Note: the PDK is modified. The flow below ran on ASAP7 with modified .lib files, in which the cells' delays, pin capacitances and power were randomly rescaled. The results are therefore not those of the original ASAP7. The other PDK files (.lef, .gds, wire RC) are unchanged.

===== config.mk =====
export PLATFORM = asap7
export DESIGN_NAME = tile_mem_sched
export DESIGN_NICKNAME = d
export VERILOG_FILES = /design/src/rtl/tile_sched_pkg.sv /design/src/rtl/rr_arbiter3.sv /design/src/rtl/tile_mem_sched.sv
export SDC_FILE = /design/constraint.sdc
export NUM_CORES = 1
export LEC_CHECK = 0
export ABC_AREA = 1
export BUFFER_PORTS_ARGS = -buffer_cell BUFx3_ASAP7_75t_R
export CAP_MARGIN = 20
export CORE_UTILIZATION = 35
export CORNER = TC
export DETAILED_ROUTE_END_ITERATION = 6
export HOLD_SLACK_MARGIN = 6.0
export PLACE_DENSITY = 0.55
export SETUP_SLACK_MARGIN = 5.0
export SLEW_MARGIN = 25
export SYNTH_ARGS = -nofsm -noshare
export SYNTH_HDL_FRONTEND = slang
export SYNTH_SLANG_ARGS = --single-unit
export TC_NLDM_LIB_FILES = /design/modified/asap7sc7p5t_AO_RVT_TT_nldm_211120.lib /design/modified/asap7sc7p5t_INVBUF_RVT_TT_nldm_220122.lib /design/modified/asap7sc7p5t_OA_RVT_TT_nldm_211120.lib /design/modified/asap7sc7p5t_SIMPLE_RVT_TT_nldm_211120.lib /design/modified/asap7sc7p5t_SEQ_RVT_TT_nldm_220123.lib

===== constraint.sdc =====
# times in ps, capacitances in fF
create_clock -name clk -period 635 [get_ports clk]
set_input_delay 63.5 -clock clk [delete_from_list [all_inputs] [get_ports clk]]
set_output_delay 63.5 -clock clk [all_outputs]
set_load 3 [all_outputs]

===== src/rtl/tile_sched_pkg.sv =====
// Shared types and constants for the tile operand-memory scheduler.
package tile_sched_pkg;

  typedef enum logic [1:0] {
    ST_IDLE     = 2'd0,
    ST_WAIT_ACK = 2'd2,
    ST_EXEC     = 2'd3
  } sched_state_e;

  localparam int NUM_REQ  = 3;
  localparam int REQ_NBR1 = 0;
  localparam int REQ_NBR2 = 1;
  localparam int REQ_CFG  = 2;

endpackage


===== src/rtl/rr_arbiter3.sv =====
// Three-way round-robin picker: combinational one-hot pick starting at the
// pointer, pointer moves past the served requester on an advance strobe.
module rr_arbiter3
  import tile_sched_pkg::*;
(
  input  logic               clk,
  input  logic               reset,
  input  logic [NUM_REQ-1:0] req,
  input  logic               adv,
  input  logic [NUM_REQ-1:0] adv_gnt,
  output logic [NUM_REQ-1:0] pick
);

  logic [1:0]         ptr_q;
  logic [NUM_REQ-1:0] rot;
  logic [NUM_REQ-1:0] pri;

  // Rotate so the pointer position lands on bit 0, pick lowest, rotate back.
  always_comb begin
    rot  = req;
    pick = '0;
    case (ptr_q)
      2'd1:    rot = {req[0], req[2:1]};
      2'd2:    rot = {req[1:0], req[2]};
      default: rot = req;
    endcase
    if (rot[0])      pri = 3'b001;
    else if (rot[1]) pri = 3'b010;
    else if (rot[2]) pri = 3'b100;
    else             pri = 3'b000;
    case (ptr_q)
      2'd1:    pick = {pri[1], pri[0], pri[2]};
      2'd2:    pick = {pri[0], pri[2], pri[1]};
      default: pick = pri;
    endcase
  end

  always_ff @(posedge clk) begin
    if (reset) begin
      ptr_q <= 2'd0;
    end else if (adv) begin
      if (adv_gnt[REQ_NBR1])      ptr_q <= 2'd1;
      else if (adv_gnt[REQ_NBR2]) ptr_q <= 2'd2;
      else                        ptr_q <= 2'd0;
    end
  end

endmodule


===== src/rtl/tile_mem_sched.sv =====
// Operand-memory sequencer: arbitrates the three write ports and runs fixed
// execution windows, never overlapping on_off with a write. Option: TILE_SCHED_TIMEOUT_EN.
module tile_mem_sched
  import tile_sched_pkg::*;
#(
  parameter int EXEC_CYCLES    = 4,
  parameter int TIMEOUT_CYCLES = 64
) (
  input  logic       clk,
  input  logic       reset,
  input  logic [2:0] req,
  input  logic       start,
  input  logic       write_ack,
  output logic       write_en1,
  output logic       write_en2,
  output logic       write_en3,
  output logic [2:0] gnt,
  output logic [2:0] done,
  output logic       on_off,
  output logic       exec_busy,
  output logic [1:0] phase,
  output logic [2:0] err
);

  localparam int CNT_W = $clog2(EXEC_CYCLES + 1);

  sched_state_e       state_q, state_d;
  logic [2:0]         gnt_q, gnt_d;
  logic [2:0]         done_q, done_d;
  logic [2:0]         err_q, err_d;
  logic               on_q, on_d;
  logic [CNT_W-1:0]   cnt_q, cnt_d;
  logic [NUM_REQ-1:0] pick;
  logic               adv;

`ifdef TILE_SCHED_TIMEOUT_EN
  localparam int TO_W = $clog2(TIMEOUT_CYCLES + 1);
  logic [TO_W-1:0] to_q, to_d;
`else
  logic unused_timeout;
  assign unused_timeout = (TIMEOUT_CYCLES > 0);
`endif

  rr_arbiter3 u_arb (
    .clk     (clk),
    .reset   (reset),
    .req     (req),
    .adv     (adv),
    .adv_gnt (gnt_q),
    .pick    (pick)
  );

  always_comb begin
    state_d = state_q;
    gnt_d   = gnt_q;
    done_d  = '0;
    err_d   = err_q;
    on_d    = on_q;
    cnt_d   = cnt_q;
    adv     = 1'b0;
`ifdef TILE_SCHED_TIMEOUT_EN
    to_d    = to_q;
`endif
    case (state_q)
      ST_IDLE: begin
        // Pending writes always take precedence over an execution request.
        if (req != 3'b000) begin
          state_d = ST_WAIT_ACK;
          gnt_d   = pick;
`ifdef TILE_SCHED_TIMEOUT_EN
          to_d    = '0;
`endif
        end else if (start) begin
          state_d = ST_EXEC;
          on_d    = 1'b1;
          cnt_d   = '0;
        end
      end
      ST_WAIT_ACK: begin
        if (write_ack) begin
          state_d = ST_IDLE;
          gnt_d   = '0;
          done_d  = gnt_q;
          adv     = 1'b1;
        end
`ifdef TILE_SCHED_TIMEOUT_EN
        else if (to_q == TO_W'(TIMEOUT_CYCLES - 1)) begin
          state_d = ST_IDLE;
          gnt_d   = '0;
          err_d   = err_q | gnt_q;
          adv     = 1'b1;
        end else begin
          to_d = to_q + 1'b1;
        end
`endif
      end
      ST_EXEC: begin
        if (cnt_q == CNT_W'(EXEC_CYCLES - 1)) begin
          state_d = ST_IDLE;
          on_d    = 1'b0;
        end else begin
          cnt_d = cnt_q + 1'b1;
        end
      end
      default: begin
        state_d = ST_IDLE;
        gnt_d   = '0;
        on_d    = 1'b0;
      end
    endcase
  end

  always_ff @(posedge clk) begin
    if (reset) begin
      state_q <= ST_IDLE;
      gnt_q   <= '0;
      done_q  <= '0;
      err_q   <= '0;
      on_q    <= 1'b0;
      cnt_q   <= '0;
`ifdef TILE_SCHED_TIMEOUT_EN
      to_q    <= '0;
`endif
    end else begin
      state_q <= state_d;
      gnt_q   <= gnt_d;
      done_q  <= done_d;
      err_q   <= err_d;
      on_q    <= on_d;
      cnt_q   <= cnt_d;
`ifdef TILE_SCHED_TIMEOUT_EN
      to_q    <= to_d;
`endif
    end
  end

  // Write enables come straight from the grant flops, on_off only from EXEC,
  // so the two can never be high together.
  assign write_en1 = gnt_q[REQ_NBR1];
  assign write_en2 = gnt_q[REQ_NBR2];
  assign write_en3 = gnt_q[REQ_CFG];
  assign gnt       = gnt_q;
  assign done      = done_q;
  assign on_off    = on_q;
  assign exec_busy = on_q;
  assign phase     = state_q;
  assign err       = err_q;

endmodule

===== asap7_excerpts/config.mk =====
# Excerpt of asap7/config.mk
# A value set with ?= is a default, which the design's own settings replace.
export DONT_USE_CELLS          = *x1p*_ASAP7* *xp*_ASAP7*
export DONT_USE_CELLS          += SDF* ICG*
export IO_PLACER_H             ?= M4
export IO_PLACER_V             ?= M5
export PLACE_DENSITY ?= 0.60
export MIN_ROUTING_LAYER       ?= M2
export MIN_CLK_ROUTING_LAYER   ?= M4
export MAX_ROUTING_LAYER       ?= M7

===== asap7_excerpts/tech.lef =====
# Excerpt of asap7/lef/asap7_tech_1x_201209.lef
LAYER M1
  TYPE ROUTING ;
  DIRECTION VERTICAL ;
  PITCH 0.036 ;
  WIDTH 0.018 ;
END M1
LAYER M2
  TYPE ROUTING ;
  DIRECTION HORIZONTAL ;
  WIDTH 0.018 ;
  PITCH 0.045 0.036 ;
END M2
LAYER M3
  TYPE ROUTING ;
  DIRECTION VERTICAL ;
  PITCH 0.036 ;
  WIDTH 0.018 ;
END M3
LAYER M4
  TYPE ROUTING ;
  DIRECTION HORIZONTAL ;
  PITCH 0.048 ;
  WIDTH 0.024 ;
END M4
LAYER M5
  TYPE ROUTING ;
  DIRECTION VERTICAL ;
  PITCH 0.048 ;
  WIDTH 0.024 ;
END M5
LAYER M6
  TYPE ROUTING ;
  DIRECTION HORIZONTAL ;
  PITCH 0.064 ;
  WIDTH 0.032 ;
END M6
LAYER M7
  TYPE ROUTING ;
  DIRECTION VERTICAL ;
  PITCH 0.064 ;
  WIDTH 0.032 ;
  TYPE ROUTING ;
  DIRECTION VERTICAL ;
END M7
# Excerpt of asap7/lef/asap7sc7p5t_28_R_1x_220121a.lef
SITE asap7sc7p5t
  CLASS CORE ;
  SIZE 0.054 BY 0.270 ;
END asap7sc7p5t

===== asap7_excerpts/setRC.tcl =====
# Excerpt of asap7/setRC.tcl
# kohm/um and fF/um, for estimates until the routed wires are extracted.
set_layer_rc -layer M2 -resistance 4.62311E-02 -capacitance 1.84542E-01
set_layer_rc -layer M3 -resistance 3.63251E-02 -capacitance 1.53955E-01
set_layer_rc -layer M4 -resistance 2.03083E-02 -capacitance 1.89434E-01
set_layer_rc -layer M5 -resistance 1.93005E-02 -capacitance 1.71593E-01
set_layer_rc -layer M6 -resistance 1.18619E-02 -capacitance 1.76146E-01
set_layer_rc -layer M7 -resistance 1.25311E-02 -capacitance 1.47030E-01
set_wire_rc -signal -resistance 3.23151E-02 -capacitance 1.73323E-01
set_wire_rc -clock -resistance 5.13971E-02 -capacitance 1.44549E-01

===== asap7_excerpts/modified/cells.lib =====
/* modified .lib (not the original values) */
/* An excerpt, not the whole library; the values are the modified ones that the flow read. It holds,
   for a selection of cell families, the type with the most total area after synthesis of run 1.
   Some cells of the worst setup path after layout of run 1 are included. Delay tables are given for
   some arcs of that path, cut to the rows and columns near its slews and loads. The other tables
   are samples, cut to their first index points. Units and nominal conditions, the same in each
   file, are given once. Everything else is left out. */
/* /design/modified/asap7sc7p5t_AO_RVT_TT_nldm_211120.lib (modified) */
library (asap7sc7p5t_AO_RVT_TT_nldm_211120) {
  delay_model : table_lookup;
  capacitive_load_unit (1,ff);
  leakage_power_unit : "1pW";
  time_unit : "1ps";
  voltage_unit : "1V";
  nom_voltage : 0.7;
  lu_table_template (delay_template_7x7_x1) {
    variable_1 : input_net_transition;
    variable_2 : total_output_net_capacitance;
  }
  power_lut_template (power_template_7x7_x1) {
    variable_1 : input_transition_time;
    variable_2 : total_output_net_capacitance;
  }
  cell (AO31x2_ASAP7_75t_R) {
    area : 0.23328;
    pin (Y) {
      direction : output;
      function : "(A1 * A2 * A3) + (B)";
      max_capacitance : 92.16;
      timing () {
        related_pin : "A3";
        timing_sense : positive_unate;
        timing_type : combinational;
        cell_rise (delay_template_7x7_x1) {
          index_1 ("10, 20");
          index_2 ("1.44, 2.88");
          values ( \
            "24.0338, 28.004", \
            "25.9308, 29.8824" \
          );
        }
      }
    }
    pin (A1) {
      direction : input;
      capacitance : 1.56166;
    }
    pin (A2) {
      direction : input;
      capacitance : 1.45363;
    }
    pin (A3) {
      direction : input;
      capacitance : 1.43912;
    }
    pin (B) {
      direction : input;
      capacitance : 1.2856;
    }
  }
  cell (AOI21x1_ASAP7_75t_R) {
    area : 0.11664;
    leakage_power () {
      value : 112.994;
    }
    pin (Y) {
      direction : output;
      function : "(!A1 * !B) + (!A2 * !B)";
      max_capacitance : 23.04;
      internal_power () {
        related_pin : "B";
        when : "(!A1 * !A2)";
        rise_power (power_template_7x7_x1) {
          index_1 ("5, 10");
          index_2 ("0.36, 0.72, 1.44");
          values ( \
            "0.164877, 0.167443, 0.170573", \
            "0.161143, 0.164334, 0.16722" \
          );
        }
      }
    }
    pin (A1) {
      direction : input;
      capacitance : 1.56865;
    }
    pin (A2) {
      direction : input;
      capacitance : 1.35824;
    }
    pin (B) {
      direction : input;
      capacitance : 1.59946;
    }
  }
}
/* /design/modified/asap7sc7p5t_INVBUF_RVT_TT_nldm_220122.lib (modified) */
library (asap7sc7p5t_INVBUF_RVT_TT_nldm_211120) {
  lu_table_template (delay_template_7x7_x1) {
    variable_1 : input_net_transition;
    variable_2 : total_output_net_capacitance;
  }
  cell (BUFx2_ASAP7_75t_R) {
    area : 0.0729;
    leakage_power () {
      value : 139.155;
    }
    pin (Y) {
      direction : output;
      function : "A";
      max_capacitance : 92.16;
      timing () {
        related_pin : "A";
        timing_sense : positive_unate;
        timing_type : combinational;
        cell_rise (delay_template_7x7_x1) {
          index_1 ("5, 10, 20");
          index_2 ("1.44, 2.88, 5.76");
          values ( \
            "23.4806, 28.0777, 36.3619", \
            "25.9453, 30.4459, 38.8818", \
            "30.4245, 34.9556, 43.2031" \
          );
        }
      }
    }
    pin (A) {
      direction : input;
      capacitance : 0.817447;
    }
  }
  cell (INVx1_ASAP7_75t_R) {
    area : 0.04374;
    leakage_power () {
      value : 46.0429;
    }
    pin (Y) {
      direction : output;
      function : "!A";
      max_capacitance : 46.08;
    }
    pin (A) {
      direction : input;
      capacitance : 0.867899;
    }
  }
  cell (INVx2_ASAP7_75t_R) {
    area : 0.05832;
    pin (Y) {
      direction : output;
      function : "!A";
      max_capacitance : 92.16;
      timing () {
        related_pin : "A";
        timing_sense : negative_unate;
        timing_type : combinational;
        cell_fall (delay_template_7x7_x1) {
          index_1 ("40, 80");
          index_2 ("2.88, 5.76, 11.52");
          values ( \
            "25.5666, 35.8626, 51.4494", \
            "33.901, 48.3079, 69.2196" \
          );
        }
      }
    }
    pin (A) {
      direction : input;
      capacitance : 1.66993;
    }
  }
}
/* /design/modified/asap7sc7p5t_OA_RVT_TT_nldm_211120.lib (modified) */
library (asap7sc7p5t_OA_RVT_TT_nldm_211120) {
  lu_table_template (delay_template_7x7_x1) {
    variable_1 : input_net_transition;
    variable_2 : total_output_net_capacitance;
  }
  cell (OAI21x1_ASAP7_75t_R) {
    area : 0.11664;
    leakage_power () {
      value : 133.081;
    }
    pin (Y) {
      direction : output;
      function : "(!A1 * !A2) + (!B)";
      max_capacitance : 46.08;
      timing () {
        related_pin : "A2";
        timing_sense : negative_unate;
        timing_type : combinational;
        cell_fall (delay_template_7x7_x1) {
          index_1 ("5, 10, 20");
          index_2 ("0.72, 1.44");
          values ( \
            "10.954, 13.8378", \
            "12.6275, 15.5359", \
            "15.3444, 18.6274" \
          );
        }
      }
    }
    pin (A1) {
      direction : input;
      capacitance : 1.33488;
    }
    pin (A2) {
      direction : input;
      capacitance : 1.143;
    }
    pin (B) {
      direction : input;
      capacitance : 1.50083;
    }
  }
}
/* /design/modified/asap7sc7p5t_SIMPLE_RVT_TT_nldm_211120.lib (modified) */
library (asap7sc7p5t_SIMPLE_RVT_TT_nldm_211120) {
  lu_table_template (delay_template_7x7_x1) {
    variable_1 : input_net_transition;
    variable_2 : total_output_net_capacitance;
  }
  power_lut_template (power_template_7x7_x1) {
    variable_1 : input_transition_time;
    variable_2 : total_output_net_capacitance;
  }
  cell (AND2x2_ASAP7_75t_R) {
    area : 0.08748;
    pin (Y) {
      direction : output;
      function : "(A * B)";
      max_capacitance : 92.16;
      timing () {
        related_pin : "B";
        timing_sense : positive_unate;
        timing_type : combinational;
        cell_rise (delay_template_7x7_x1) {
          index_1 ("20, 40");
          index_2 ("2.88, 5.76");
          values ( \
            "27.3922, 33.6184", \
            "32.5234, 38.8213" \
          );
        }
      }
    }
    pin (A) {
      direction : input;
      capacitance : 0.720156;
    }
    pin (B) {
      direction : input;
      capacitance : 0.78422;
    }
  }
  cell (AND3x1_ASAP7_75t_R) {
    area : 0.08748;
    leakage_power () {
      value : 88.6688;
    }
    pin (Y) {
      direction : output;
      function : "(A * B * C)";
      max_capacitance : 46.08;
      internal_power () {
        related_pin : "C";
        rise_power (power_template_7x7_x1) {
          index_1 ("5, 10, 20");
          index_2 ("0.72, 1.44, 2.88");
          values ( \
            "0.0932653, 0.0973337, 0.101706", \
            "0.0901984, 0.0940803, 0.0984793", \
            "0.0856769, 0.089199, 0.0913841" \
          );
        }
      }
    }
    pin (A) {
      direction : input;
      capacitance : 0.878735;
    }
    pin (B) {
      direction : input;
      capacitance : 0.823992;
    }
    pin (C) {
      direction : input;
      capacitance : 0.822912;
    }
  }
  cell (NAND2x1_ASAP7_75t_R) {
    area : 0.08748;
    leakage_power () {
      value : 77.5502;
    }
    pin (Y) {
      direction : output;
      function : "(!A) + (!B)";
      max_capacitance : 46.08;
    }
    pin (A) {
      direction : input;
      capacitance : 1.43577;
    }
    pin (B) {
      direction : input;
      capacitance : 1.43598;
    }
  }
  cell (NAND2x2_ASAP7_75t_R) {
    area : 0.1458;
    pin (Y) {
      direction : output;
      function : "(!A) + (!B)";
      max_capacitance : 92.16;
      timing () {
        related_pin : "B";
        timing_sense : negative_unate;
        timing_type : combinational;
        cell_rise (delay_template_7x7_x1) {
          index_1 ("40, 80");
          index_2 ("1.44, 2.88");
          values ( \
            "26.4384, 33.2902", \
            "35.9086, 45.4198" \
          );
        }
      }
    }
    pin (A) {
      direction : input;
      capacitance : 2.78697;
    }
    pin (B) {
      direction : input;
      capacitance : 2.9573;
    }
  }
  cell (NOR2x1_ASAP7_75t_R) {
    area : 0.08748;
    leakage_power () {
      value : 79.6009;
    }
    pin (Y) {
      direction : output;
      function : "(!A * !B)";
      max_capacitance : 46.08;
      timing () {
        related_pin : "A";
        timing_sense : negative_unate;
        timing_type : combinational;
        cell_rise (delay_template_7x7_x1) {
          index_1 ("5, 10, 20");
          index_2 ("0.72, 1.44, 2.88");
          values ( \
            "13.0096, 16.9424, 24.69", \
            "15.1173, 19.0811, 26.869", \
            "18.4636, 22.8743, 30.704" \
          );
        }
      }
    }
    pin (A) {
      direction : input;
      capacitance : 1.13154;
    }
    pin (B) {
      direction : input;
      capacitance : 1.14941;
    }
  }
  cell (OR3x2_ASAP7_75t_R) {
    area : 0.10206;
    leakage_power () {
      value : 131.867;
    }
    pin (Y) {
      direction : output;
      function : "(A) + (B) + (C)";
      max_capacitance : 92.16;
      timing () {
        related_pin : "A";
        timing_sense : positive_unate;
        timing_type : combinational;
        cell_rise (delay_template_7x7_x1) {
          index_1 ("5, 10");
          index_2 ("1.44, 2.88, 5.76");
          values ( \
            "22.7047, 27.5098, 36.335", \
            "25.316, 30.1113, 38.9394" \
          );
        }
      }
    }
    pin (A) {
      direction : input;
      capacitance : 0.721581;
    }
    pin (B) {
      direction : input;
      capacitance : 0.672357;
    }
    pin (C) {
      direction : input;
      capacitance : 0.708173;
    }
  }
  cell (TIELOx1_ASAP7_75t_R) {
    area : 0.04374;
    leakage_power () {
      value : 1.17547;
    }
    pin (L) {
      direction : output;
      function : "0";
    }
  }
  cell (XNOR2x2_ASAP7_75t_R) {
    area : 0.16038;
    leakage_power () {
      value : 234.172;
    }
    pin (Y) {
      direction : output;
      function : "(A * B) + (!A * !B)";
      max_capacitance : 92.16;
      timing () {
        related_pin : "A";
        timing_sense : positive_unate;
        timing_type : combinational;
        when : "B";
        cell_rise (delay_template_7x7_x1) {
          index_1 ("5, 10");
          index_2 ("1.44, 2.88, 5.76");
          values ( \
            "35.0802, 41.0005, 51.1676", \
            "36.9299, 42.8494, 53.0184" \
          );
        }
      }
    }
    pin (A) {
      direction : input;
      capacitance : 1.15746;
    }
    pin (B) {
      direction : input;
      capacitance : 1.11901;
    }
  }
}
/* /design/modified/asap7sc7p5t_SEQ_RVT_TT_nldm_220123.lib (modified) */
library (asap7sc7p5t_SEQ_RVT_TT_nldm_220123) {
  lu_table_template (delay_template_7x7) {
    variable_1 : input_net_transition;
    variable_2 : total_output_net_capacitance;
  }
  power_lut_template (passive_power_template_7x1) {
    variable_1 : input_transition_time;
  }
  cell (DFFHQNx1_ASAP7_75t_R) {
    area : 0.2916;
    leakage_power () {
      value : 183.79;
    }
    pin (QN) {
      direction : output;
      function : "IQN";
      max_capacitance : 46.08;
      timing () {
        related_pin : "CLK";
        timing_sense : non_unate;
        timing_type : rising_edge;
        cell_rise (delay_template_7x7) {
          index_1 ("20, 40, 80, 160");
          index_2 ("5.76, 11.52");
          values ( \
            "74.8738, 97.5629", \
            "80.062, 102.764", \
            "87.2018, 109.899", \
            "96.9254, 119.616" \
          );
        }
      }
    }
    pin (CLK) {
      direction : input;
      capacitance : 0.721599;
      internal_power () {
        when : "(!D * !QN)";
        fall_power (passive_power_template_7x1) {
          index_1 ("5, 10");
          values ( \
            "0.447593, 0.444916" \
          );
        }
      }
    }
    pin (D) {
      direction : input;
      capacitance : 0.849409;
    }
    ff (IQN,IQNN) {
      clocked_on : "CLK";
      next_state : "!D";
    }
  }
}

# results with the modified .lib
; The excerpt's cells in the synthesized netlist of run 1
[synth_cell_usage]
columns = lib_cell, n, total_area_um2
row1 = DFFHQNx1, 14, 4.082
row2 = AND3x1, 10, 0.875
row3 = AOI21x1, 7, 0.816
row4 = INVx1, 18, 0.787
row5 = NAND2x1, 8, 0.700
row6 = BUFx2, 8, 0.583
row7 = NOR2x1, 6, 0.525
row8 = AO31x2, 2, 0.467
row9 = OAI21x1, 4, 0.467
row10 = AND2x2, 5, 0.437
row11 = NAND2x2, 2, 0.292
row12 = INVx2, 4, 0.233
row13 = XNOR2x2, 1, 0.160
row14 = OR3x2, 1, 0.102
row15 = TIELOx1, 1, 0.044
row16 = types not in the excerpt (8), 16, 1.575
row17 = all cells, 107, 12.145

; Slew, load and delay along the final worst setup path of run 1
; Loads are pin plus wire capacitance. Wire resistance can move a delay away from a plain table lookup.
[layout_path_start]
path_type = reg2reg
launch_clock_arrival_ps = 69.4
[layout_path_arcs]
columns = lib_cell, pins, edges, input_wire_delay_ps, input_slew_ps, load_cap_fF, arc_delay_ps
row1 = DFFHQNx1, CLK -> QN, rise -> rise, 0.0, 48.6, 8.79, 93.0
row2 = INVx3, A -> Y, rise -> fall, 1.0, 86.2, 5.58, 39.6
row3 = NAND2x2, B -> Y, fall -> rise, 0.5, 47.0, 2.52, 33.5
row4 = INVx2, A -> Y, rise -> fall, 0.2, 44.9, 4.50, 32.5
row5 = AOI21x1, A2 -> Y, fall -> rise, 0.3, 39.4, 0.91, 20.0
row6 = AND2x2, B -> Y, rise -> rise, 0.1, 21.5, 2.98, 27.9
row7 = AO31x2, A3 -> Y, rise -> rise, 0.2, 18.8, 1.20, 25.0
row8 = OAI21x1, A2 -> Y, rise -> fall, 0.1, 13.7, 1.43, 16.6
row9 = AOI21x1, A2 -> Y, fall -> rise, 0.1, 26.9, 1.01, 18.0
[layout_capture]
arrival_ps = 377.9
required_ps = 694.0
path_slack_ps = 316.0

# results with the modified .lib
==> qor.txt, run 1 <==
port bufs: 19
TritonRoute pass-1 iters: 2
sequential area share after synthesis: 33.6%
# DRC: 0
Post CTS Setup Buffer Count: 0
Clock transition at path regs: 50 ps
Tmin final: 319 ps
top fanout value on the critical path: 7
setup TNS: 0 ps
Switching Share: 42.8%
post-DP HPWL: 171 um
Internal Power: 29.9 uW
IO Pins: 23
worst-margin pin slew: 99.0 ps
total congestion overflow: 0
status: completed
synth cell count leaders: INVx1 (18), DFFHQNx1 (14), AND3x1 (10)
clock buffer count from CTS: 3
WP data arrival: 378 ps
gr usage total: 4.46%
row count: 21
Clk Tree Root Cell: BUFx2
CTS tree: built
flop-to-flop setup slack: 316 ps
crit end category: flip-flop
yosys warns: 1
Die H: 7.89 um
first-pass GRT wire length: 340 um
clock buffer depth: 2
drt via density: 5.19
n_diodes: 0
pwr/cell area: 3520 nW/um2
worst hold path depth: 2
final setup violation count: 0
Mean Syn Cell Area: 0.114 um2
dominant cell type by area after synthesis: DFFHQNx1
Clock Sinks: 14
Synth async-reset ratio: 0%
Pleak: 0.0121 uW
worst hold margin: 18.5 ps
library cells used by synthesis: 23
Die Wd: 7.89 um
Max Cap Viol: 0
largest net degree at the start of global routing: 9
H-tree depth: 1
most frequent CP cell: AOI21x1
post-CTS resize count: 0
Worst R2R Start: u_arb.ptr_q[1]
CP required: 694 ps
layout cell share with drive strength beyond 1: 34.7%
Skew-Pair Late Insertion Delay: 70 ps
Initial Util: 36.7%
sequential power share: 41.8%
top post-synthesis cells by area: DFFHQNx1 (34%), AND3x1 (7.2%), AOI21x1 (6.7%), INVx1 (6.5%), NAND2x1 (5.8%)
top-count cell post-synth: INVx1
Hold WC Path Type: in -> reg
max incr delay on CP: 93 ps
full die area: 62.3 um2
Placer Congestion: 0.471
Worst Hold Launch: reset
clock network fraction of design power: 33.3%
worst reg2reg path endpoint: gnt[0]
Hold EP: exec_busy
vias in the first global route: 833
critical path class: reg -> reg
top-area cell type share of the netlist area: 33.6%
WL final: 201 um
critical path's slowest cell: DFFHQNx1
Startpoint Class: flip-flop
Antenna Nets Post-Route: 0
Comb pwr share: 24.9%
Final Hold Vio Count: 0
register bit total from synthesis: 14
P_sw: 22.4 uW
Area growth syn-to-layout: 22.5%
FF-to-FF path depth: 8
Core Area: 33.1 um2
post-synthesis cell area: 12.1 um2
vias: 861
Initial DRC Count: 33
nets: 132
Max VDD drop: 1.82 mV
hold_buf cts: 0
RSZ-0062 raised after global routing: false
clock skew: 6.17 ps
final slew viol count: 0
Fill cells: 183
critical path cell sequence: INVx3, NAND2x2, INVx2, AOI21x1, AND2x2, AO31x2, OAI21x1, AOI21x1
Slew headroom: 69.1%
Top FF cell, synth: DFFHQNx1
Syn Inst Count: 107
fmax: 3140 MHz
WL/cell: 1.21 um
period utilisation layout: 50.2%
cells by family after synthesis:
kind of cell	count (synthesis)	synth area share (%)
buffers and inverters	32	14.4
AND/OR/NAND/NOR	37	28.7
XOR/XNOR	1	1.32
other	1	0.360
flip-flops	14	33.6
AO/OA/AOI/OAI	22	21.6
registers in the layout (all words and copies together) (netlist names):
signal       flops
cnt_q            3
done             3
gnt              3
phase            2
u_arb.ptr_q      2
exec_busy        1
critical path: cells and delay by family, from the launching register on:
kind | cells | cell delay, ps
AOI/OAI and AO/OA | 4 | 80
buffers and inverters | 2 | 72
and+or+nand+nor | 2 | 61
DFF | 1 | 93
worst max path at each step:
| stage | start | end | slack, ps | cells after the start |
|---|---|---|---|---|
| 2_1_floorplan | u_arb.ptr_q[1] | gnt[1] | 333 | 6 |
| 3_3_place_gp | req[2] | cnt_q[1] | 320 | 8 |
| 3_5_place_dp | req[2] | cnt_q[1] | 317 | 8 |
| 4_1_cts | u_arb.ptr_q[1] | gnt[0] | 318 | 6 |
| 5_1_grt | u_arb.ptr_q[1] | gnt[1] | 307 | 8 |
| 6_report | u_arb.ptr_q[1] | gnt[0] | 316 | 8 |
power groups by stage:
stage	registers (uW)	logic, uW	clock network, uW
after floorplan	22.8	10.5	0
after global placement	22.9	13.1	0
after detailed placement	22.8	13.1	0
after CTS	21.9	13.1	17.6
after global routing	21.9	13.7	18.3
final	21.9	13.0	17.4
layer usage:
metal | vias up | global-route usage, % | wire length (um)
M5 | 0 | 3.31 | 13
M4 | 13 | 1.74 | 19
M7 | - | 0 | 0
M6 | 0 | 0 | 0
M3 | 37 | 7.82 | 89
M2 | 444 | 9.33 | 79
M1 | 367 | - | -
per-stage QoR:
stage	total power [uW]	setup slack, ps	instances	utilization, %	area, um2
finish	52.3	316	166	45.0	14.9
global route	54.0	307	166	45.0	14.9
CTS	52.6	318	166	45.0	14.9
detailed placement	35.9	317	162	44.0	14.5
global placement	36.0	320	162	44.0	14.5
floorplan	33.3	333	109	-	12.2
area by class of cell:
cell class | count | area, um2 | share of cell area, %
clock buffer | 4 | 0.335 | 2.25
inverter | 24 | 1.17 | 7.84
multi-input combinational | 60 | 6.27 | 42.2
timing repair buffer | 19 | 1.66 | 11.2
tap | 42 | 1.22 | 8.24
tie | 3 | 0.131 | 0.882
sequential | 14 | 4.08 | 27.5
layout by cell type (no fill, tap or decap), types with 2 or more instances in the layout:
cell      count
NOR2x1        6
AOI21x1       7
AND5x1        3
BUFx2         3
INVx1        18
DFFHQNx1     14
NAND2x1       8
INVx2         4
OAI21x1       4
AND3x1       10
INVx3         2
BUFx3        19
AO21x1        6
AND2x2        5
AO31x2        2
NAND2x2       2
TIELOx1       3
Note: power is estimated with default switching activity, not from simulation.
==> run 2: changes to the inputs <==
PLACE_DENSITY = 0.58   (was 0.55)
clock period = 280 ps   (was 635 ps; I/O delays follow)
# results with the modified .lib
==> qor.txt, run 2 (synthesis gave the netlist of run 1 again) <==
status: complete, but fails checks
failing checks: negative hold slack, negative setup slack
Startpoint Class: flip-flop
crit end category: flip-flop
dpl ws: -4.68 ps (-322 ps)
TritonRoute pass-1 iters: 2 (unchanged)
full die area: 62.3 um2 (unchanged)
Final Hold Vio Count: 5 (+5)
clock buffer count from CTS: 3 (unchanged)
H-tree depth: 1 (unchanged)
Tmin final: 286 ps (-32.8 ps)
period utilisation layout: 102% (+52 points)
Switching Share: 42.4% (-0.33 points)
Final Util: 48.9% (+4.0 points)
Post CTS Setup Buffer Count: 0 (unchanged)
Area growth syn-to-layout: 33.3%
GRT Max-Usage Layer: M2
final setup margin: -6.20 ps (-322 ps)
M3 GRT Util: 8.56% (+0.74 points)
Antenna Nets Post-Route: 0 (unchanged)
vias in the first global route: 876 (+5.2%)
n_diodes: 0 (unchanged)
register area: 4.14 um2 (+1.4%)
Skew-Pair Late Insertion Delay: 68 ps (-2 ps)
clock network fraction of design power: 32.0% (-1.3 points)
post-DP HPWL: 185 um (+7.8%)
sequential power share: 41.2% (-0.6 points)
critical path class: reg -> reg
P_sw: 51.4 uW (+130%)
Worst R2R Start: u_arb.ptr_q[0]
Internal Power: 69.8 uW (+130%)
Multi-input gate area: 6.33 um2 (+0.93%)
Worst Hold Launch: reset
worst hold path depth: 2 (unchanged)
worst-margin pin slew: 99.2 ps (+0.251 ps)
WL/cell: 1.21 um (-0.34%)
Core Area: 33.1 um2 (unchanged)
Initial DRC Count: 9 (-73%)
Pleak: 0.0146 uW (+21%)
# DRC: 0 (unchanged)
WP data arrival: 344 ps (-34 ps)
dpl cells: 174 (+7.4%)
most common cell after layout, fill and taps aside: BUFx3
port bufs: 19 (unchanged)
Die Wd: 7.89 um (unchanged)
CP required: 338 ps (-356 ps)
FF-to-FF path depth: 6 (-2)
final setup violation count: 3 (+3)
Placer Congestion: 0.458 (-2.8%)
M2 usage: 10.1% (+0.77 points)
Hold WC Path Type: in -> reg
most frequent cells in the layout: BUFx3 (30), INVx1 (17), AND3x1 (10), DFFHQNx1 (10), NAND2x1 (8)
pwr/cell area: 7490 nW/um2 (+110%)
RSZ-0062 raised after global routing: true
clock buffer depth: 2 (unchanged)
Clock Sinks: 14 (unchanged)
first-pass GRT wire length: 363 um (+6.8%)
Fill cells: 202 (+10%)
Clock transition at path regs: 49 ps (about the same)
Slew headroom: 69.0% (-0.078 points)
Max VDD drop: 3.53 mV (+94%)
top fanout value on the critical path: 4 (-3)
row count: 21 (unchanged)
flop-to-flop setup slack: -6 ps (-322 ps)
largest net degree at the start of global routing: 9 (unchanged)
Max Cap Viol: 0 (unchanged)
nets: 145 (+9.8%)
Initial Util: 36.7% (unchanged)
M4 usage: 1.32% (-0.42 points)
drt via density: 4.91 (-5.3%)
hold_buf cts: 1 (+1)
Clk Tree Root Cell: BUFx2
IO Pins: 23 (unchanged)
clock skew: 4.99 ps (-1.18 ps)
vias: 879 (+2.1%)
layout cell share with drive strength beyond 1: 45.3% (+11 points)
Cell Count, Final, Fillers Out: 179 (+7.8%)
Comb pwr share: 26.8% (+1.9 points)
CTS tree: built
worst reg2reg path endpoint: gnt[0]
Power Total: 121 uW (+130%)
total congestion overflow: 0 (unchanged)
worst hold margin: -14.9 ps (-33.4 ps)
Die H: 7.89 um (unchanged)
final slew viol count: 0 (unchanged)
fmax: 3490 MHz (+11%)
Hold EP: gnt[1]
gr usage total: 4.68% (+0.22 points)
WL final: 216 um (+7.5%)
==> run 2: worst max path at each step <==
stage / startpoint / endpoint / slack (ps) / depth (start not counted)
after global routing: u_arb.ptr_q[0] / gnt[1] / -15 / 6
after floorplan: u_arb.ptr_q[1] / gnt[1] / -4 / 6
after CTS: u_arb.ptr_q[0] / gnt[1] / -7 / 6
after detailed placement: u_arb.ptr_q[0] / gnt[1] / -5 / 6
final: u_arb.ptr_q[0] / gnt[0] / -6 / 6
after global placement: u_arb.ptr_q[0] / gnt[1] / -4 / 6
==> run 2: timing repair <==
action                     in CTS  in global routing
pin swaps                       1                  1
setup endpoints to repair       5                  8
resized for setup               0                  5
hold endpoints to repair        6                  5
==> run 2: routing by layer <==
layer,wire [um],vias up
M5,13,0
M4,11,14
M3,104,23
M7,0,-
M1,-,393
M6,0,0
M2,88,449
==> run 2: cell type report <==
class / instances / share of cell area (%)
clock buffer: 4 / 2.07
inverter: 24 / 7.30
multi-input combinational: 60 / 39.1
sequential: 14 / 25.6
tap: 42 / 7.57
tie: 3 / 0.811
timing repair buffer: 32 / 17.6
==> run 2: metrics by stage <==
step	hold WS, ps	area [um2]	TNS [ps]
after floorplan	56.0	12.3	-8.92
final	-14.9	16.2	-13.5
after detailed placement	61.1	15.6	-16.7
after global placement	61.0	15.6	-7.25
after CTS	-15.8	16.0	-31.4
after global routing	-17.5	16.2	-45.2
==> run 2: critical path, stage by stage (launching register included) <==
cell and delay, ps:
DFFHQNx2 80, XNOR2x2 75, NAND2x1 31, AND2x2 29, AO31x2 25, OAI21x1 17
AOI21x1 17
==> run 2: power groups by stage <==
stage	clock network, uW	logic [uW]	registers, uW
6_report	38.8	32.5	49.9
4_1_cts	39.3	32.3	49.5
3_5_place_dp	0	32.0	51.7
5_1_grt	41.1	34.1	50.0
3_3_place_gp	0	31.9	51.7
2_1_floorplan	0	23.8	51.7
==> run 3: changes to the inputs <==
ABC_CLOCK_PERIOD_IN_PS = 280   (was default)
PLACE_DENSITY = 0.57   (was 0.58)
SYNTH_HIERARCHICAL = 1   (was default)
SYNTH_MINIMUM_KEEP_SIZE = 0   (was default)
# results with the modified .lib
==> qor.txt, run 3 <==
status: complete, but fails checks
failing checks: negative setup slack
Skew-Pair Late Insertion Delay: 69 ps (about the same)
clock buffer depth: 2 (unchanged)
H-tree depth: 1 (unchanged)
top fanout value on the critical path: 4 (unchanged)
port bufs: 19 (unchanged)
WL final: 237 um (+9.7%)
most frequent cells in the layout: BUFx3 (29), INVx1 (24), DFFHQNx1 (11)
Clk Tree Root Cell: BUFx2
Core Area: 38.9 um2 (+18%)
gr usage total: 4.76% (+0.080 points)
Initial Util: 36.1% (-0.67 points)
fmax: 2930 MHz (-16%)
row count: 23 (+9.5%)
library cells used by synthesis: 26 (+13%)
TritonRoute pass-1 iters: 1 (-1)
sequential power share: 38.1% (-3.1 points)
Bufs and invs on worst path: 1 (+1)
clock skew: 5.52 ps (+0.525 ps)
synth cell count leaders: INVx1 (27), DFFHQNx1 (14), AOI21x1 (10)
first-pass GRT wire length: 415 um (+14%)
WP depth: 8 (+2)
# DRC: 0 (unchanged)
Antenna Nets Post-Route: 0 (unchanged)
Comb pwr share: 32.4% (+5.6 points)
worst hold margin: 9.23 ps (+24.2 ps)
critical path's slowest cell: DFFHQNx2
clock network fraction of design power: 29.4% (-2.6 points)
Final Hold Vio Count: 0 (-5)
worst-margin pin slew: 96.1 ps (-3.09 ps)
pwr/cell area: 7450 nW/um2 (-0.50%)
Pleak: 0.0157 uW (+7.5%)
P_sw: 59.6 uW (+16%)
RSZ-0062 raised after global routing: true
setup TNS: -153 ps (-140 ps)
Switching Share: 44.6% (+2.2 points)
crit end category: flip-flop
largest net degree at the start of global routing: 10 (+1)
clock buffer count from CTS: 3 (unchanged)
Initial DRC Count: 0 (-9)
top-count cell post-synth: INVx1
vias in the first global route: 1040 (+19%)
critical path class: reg -> reg
Clock transition at path regs: 49 ps (about the same)
Startpoint Class: flip-flop
period utilisation layout: 122% (+20 points)
fin area: 17.9 um2 (+11%)
CP required: 339 ps (about the same)
Internal Power: 73.9 uW (+5.9%)
Mean Syn Cell Area: 0.111 um2 (-1.9%)
layout cell share with drive strength beyond 1: 40.9% (-4.3 points)
Die H: 8.33 um (+5.6%)
Hold WC Path Type: in -> reg
register bit total from synthesis: 14 (unchanged)
critical path's top delay family: simple AND/OR/NAND/NOR gates
Max VDD drop: 2.37 mV (-33%)
Clock Sinks: 14 (unchanged)
FF-to-FF path depth: 8 (+2)
Placer Congestion: 0.476 (+3.8%)
worst hold path depth: 3 (+1)
final setup margin: -61.0 ps (-54.8 ps)
final setup violation count: 3 (unchanged)
Power Total: 134 uW (+10%)
Die Wd: 8.33 um (+5.6%)
dominant cell type by area after synthesis: DFFHQNx1
total congestion overflow: 0 (unchanged)
Area growth syn-to-layout: 27.8%
Fill cells: 212 (+5.0%)
critical path cell sequence: XNOR2x1, NAND2x1, AND2x2, AND2x4, AO211x2, INVx2, OR3x1, AOI21x1
Slew headroom: 70.0% (+0.97 points)
full die area: 69.4 um2 (+11%)
Area after DPL: 17.3 um2 (+11%)
Max Cap Viol: 0 (unchanged)
top post-synthesis cells by area: DFFHQNx1 (29%), INVx1 (8.4%), AOI21x1 (8.3%), OAI21x1 (6.7%), AND3x1 (5.6%)
Tmin final: 341 ps (+54.8 ps)
drt via density: 5.13 (+4.5%)
vias: 1026 (+17%)
post-synthesis cell area: 14.0 um2 (+15%)
n_diodes: 0 (unchanged)
max incr delay on CP: 82 ps (about the same)
Syn Inst Count: 126 (+18%)
nets: 162 (+12%)
WP data arrival: 400 ps (+56 ps)
Top FF cell, synth: DFFHQNx1
post-DP HPWL: 204 um (+11%)
top-area cell type share of the netlist area: 29.1% (-4.5 points)
final slew viol count: 0 (unchanged)
WL/cell: 1.19 um (-1.8%)
Final Util: 46.1% (-2.9 points)
CTS tree: built
most common cell after layout, fill and taps aside: BUFx3
Synth async-reset ratio: 0% (unchanged)
yosys warns: 33 (+32)
IO Pins: 23 (unchanged)
sequential area share after synthesis: 29.1% (-4.5 points)
[run 3: path summary, 6_finish.rpt]
path | slack [ps] | start | endpoint
hold reg to reg | 84 | gnt[2] | done[2]
setup / recovery | -61 | u_arb/ptr_q[0] | gnt[2]
hold / removal | 9 | reset | done[2]
setup reg to reg | -61 | u_arb/ptr_q[0] | gnt[2]
[run 3: cells by family (layout without fill, tap and decap cells)]
group / after synthesis / in the layout / synth area share, %
xor+xnor: 2 / 2 / 2.39
simple gates: 41 / 41 / 28.1
other cells: 1 / 3 / 0.312
buf+inv: 41 / 67 / 16.1
compound gates: 27 / 27 / 24.0
flops: 14 / 14 / 29.1
[run 3: cell type report]
cell class,instances,area [um2],area share (%)
sequential,14,4.13,23.0
timing repair buffer,31,2.76,15.4
tap,46,1.34,7.49
multi-input combinational,70,7.65,42.7
inverter,32,1.57,8.79
tie,3,0.131,0.732
clock buffer,4,0.335,1.87
[run 3: power groups by stage]
stage | sequential, uW | combinational, uW | clock, uW
floorplan | 52.6 | 33.8 | 0
global placement | 53.1 | 42.0 | 0
detailed placement | 53.1 | 42.2 | 0
CTS | 51.0 | 42.5 | 39.7
global route | 51.1 | 45.4 | 42.1
finish | 50.9 | 43.3 | 39.3
[run 3: per-stage QoR]
stage	worst slack, ps	std cells
2_1_floorplan	-68.3	128
3_3_place_gp	-59.6	194
3_5_place_dp	-65.6	194
4_1_cts	-61.2	199
5_1_grt	-70.1	200
6_report	-61.0	200
[run 3: repair_timing]
item | CTS | global route
pin swaps | 2 | 0
hold endpoints to repair | 3 | 0
endpoints found under the setup margin | 3 | 5
hold buffers | 1 | 0
setup buffers | 0 | 1
gates resized for setup | 1 | 3
[run 3: worst reg2reg max path, delay by kind of cell, from the launching register on]
kind	cells	stage delay, ps
AOI/OAI and AO/OA	2	49
xor gates and xnor gates	1	58
buffers and inverters	1	11
DFF	1	82
and+or+nand+nor	4	131
[run 3: per-layer routing]
layer	vias to the layer above	routed length, um	global-route usage, %
M3	41	108	9.10
M5	0	18	3.30
M1	444	-	-
M6	0	0	0
M2	524	96	9.68
M4	17	14	1.39
M7	-	0	0
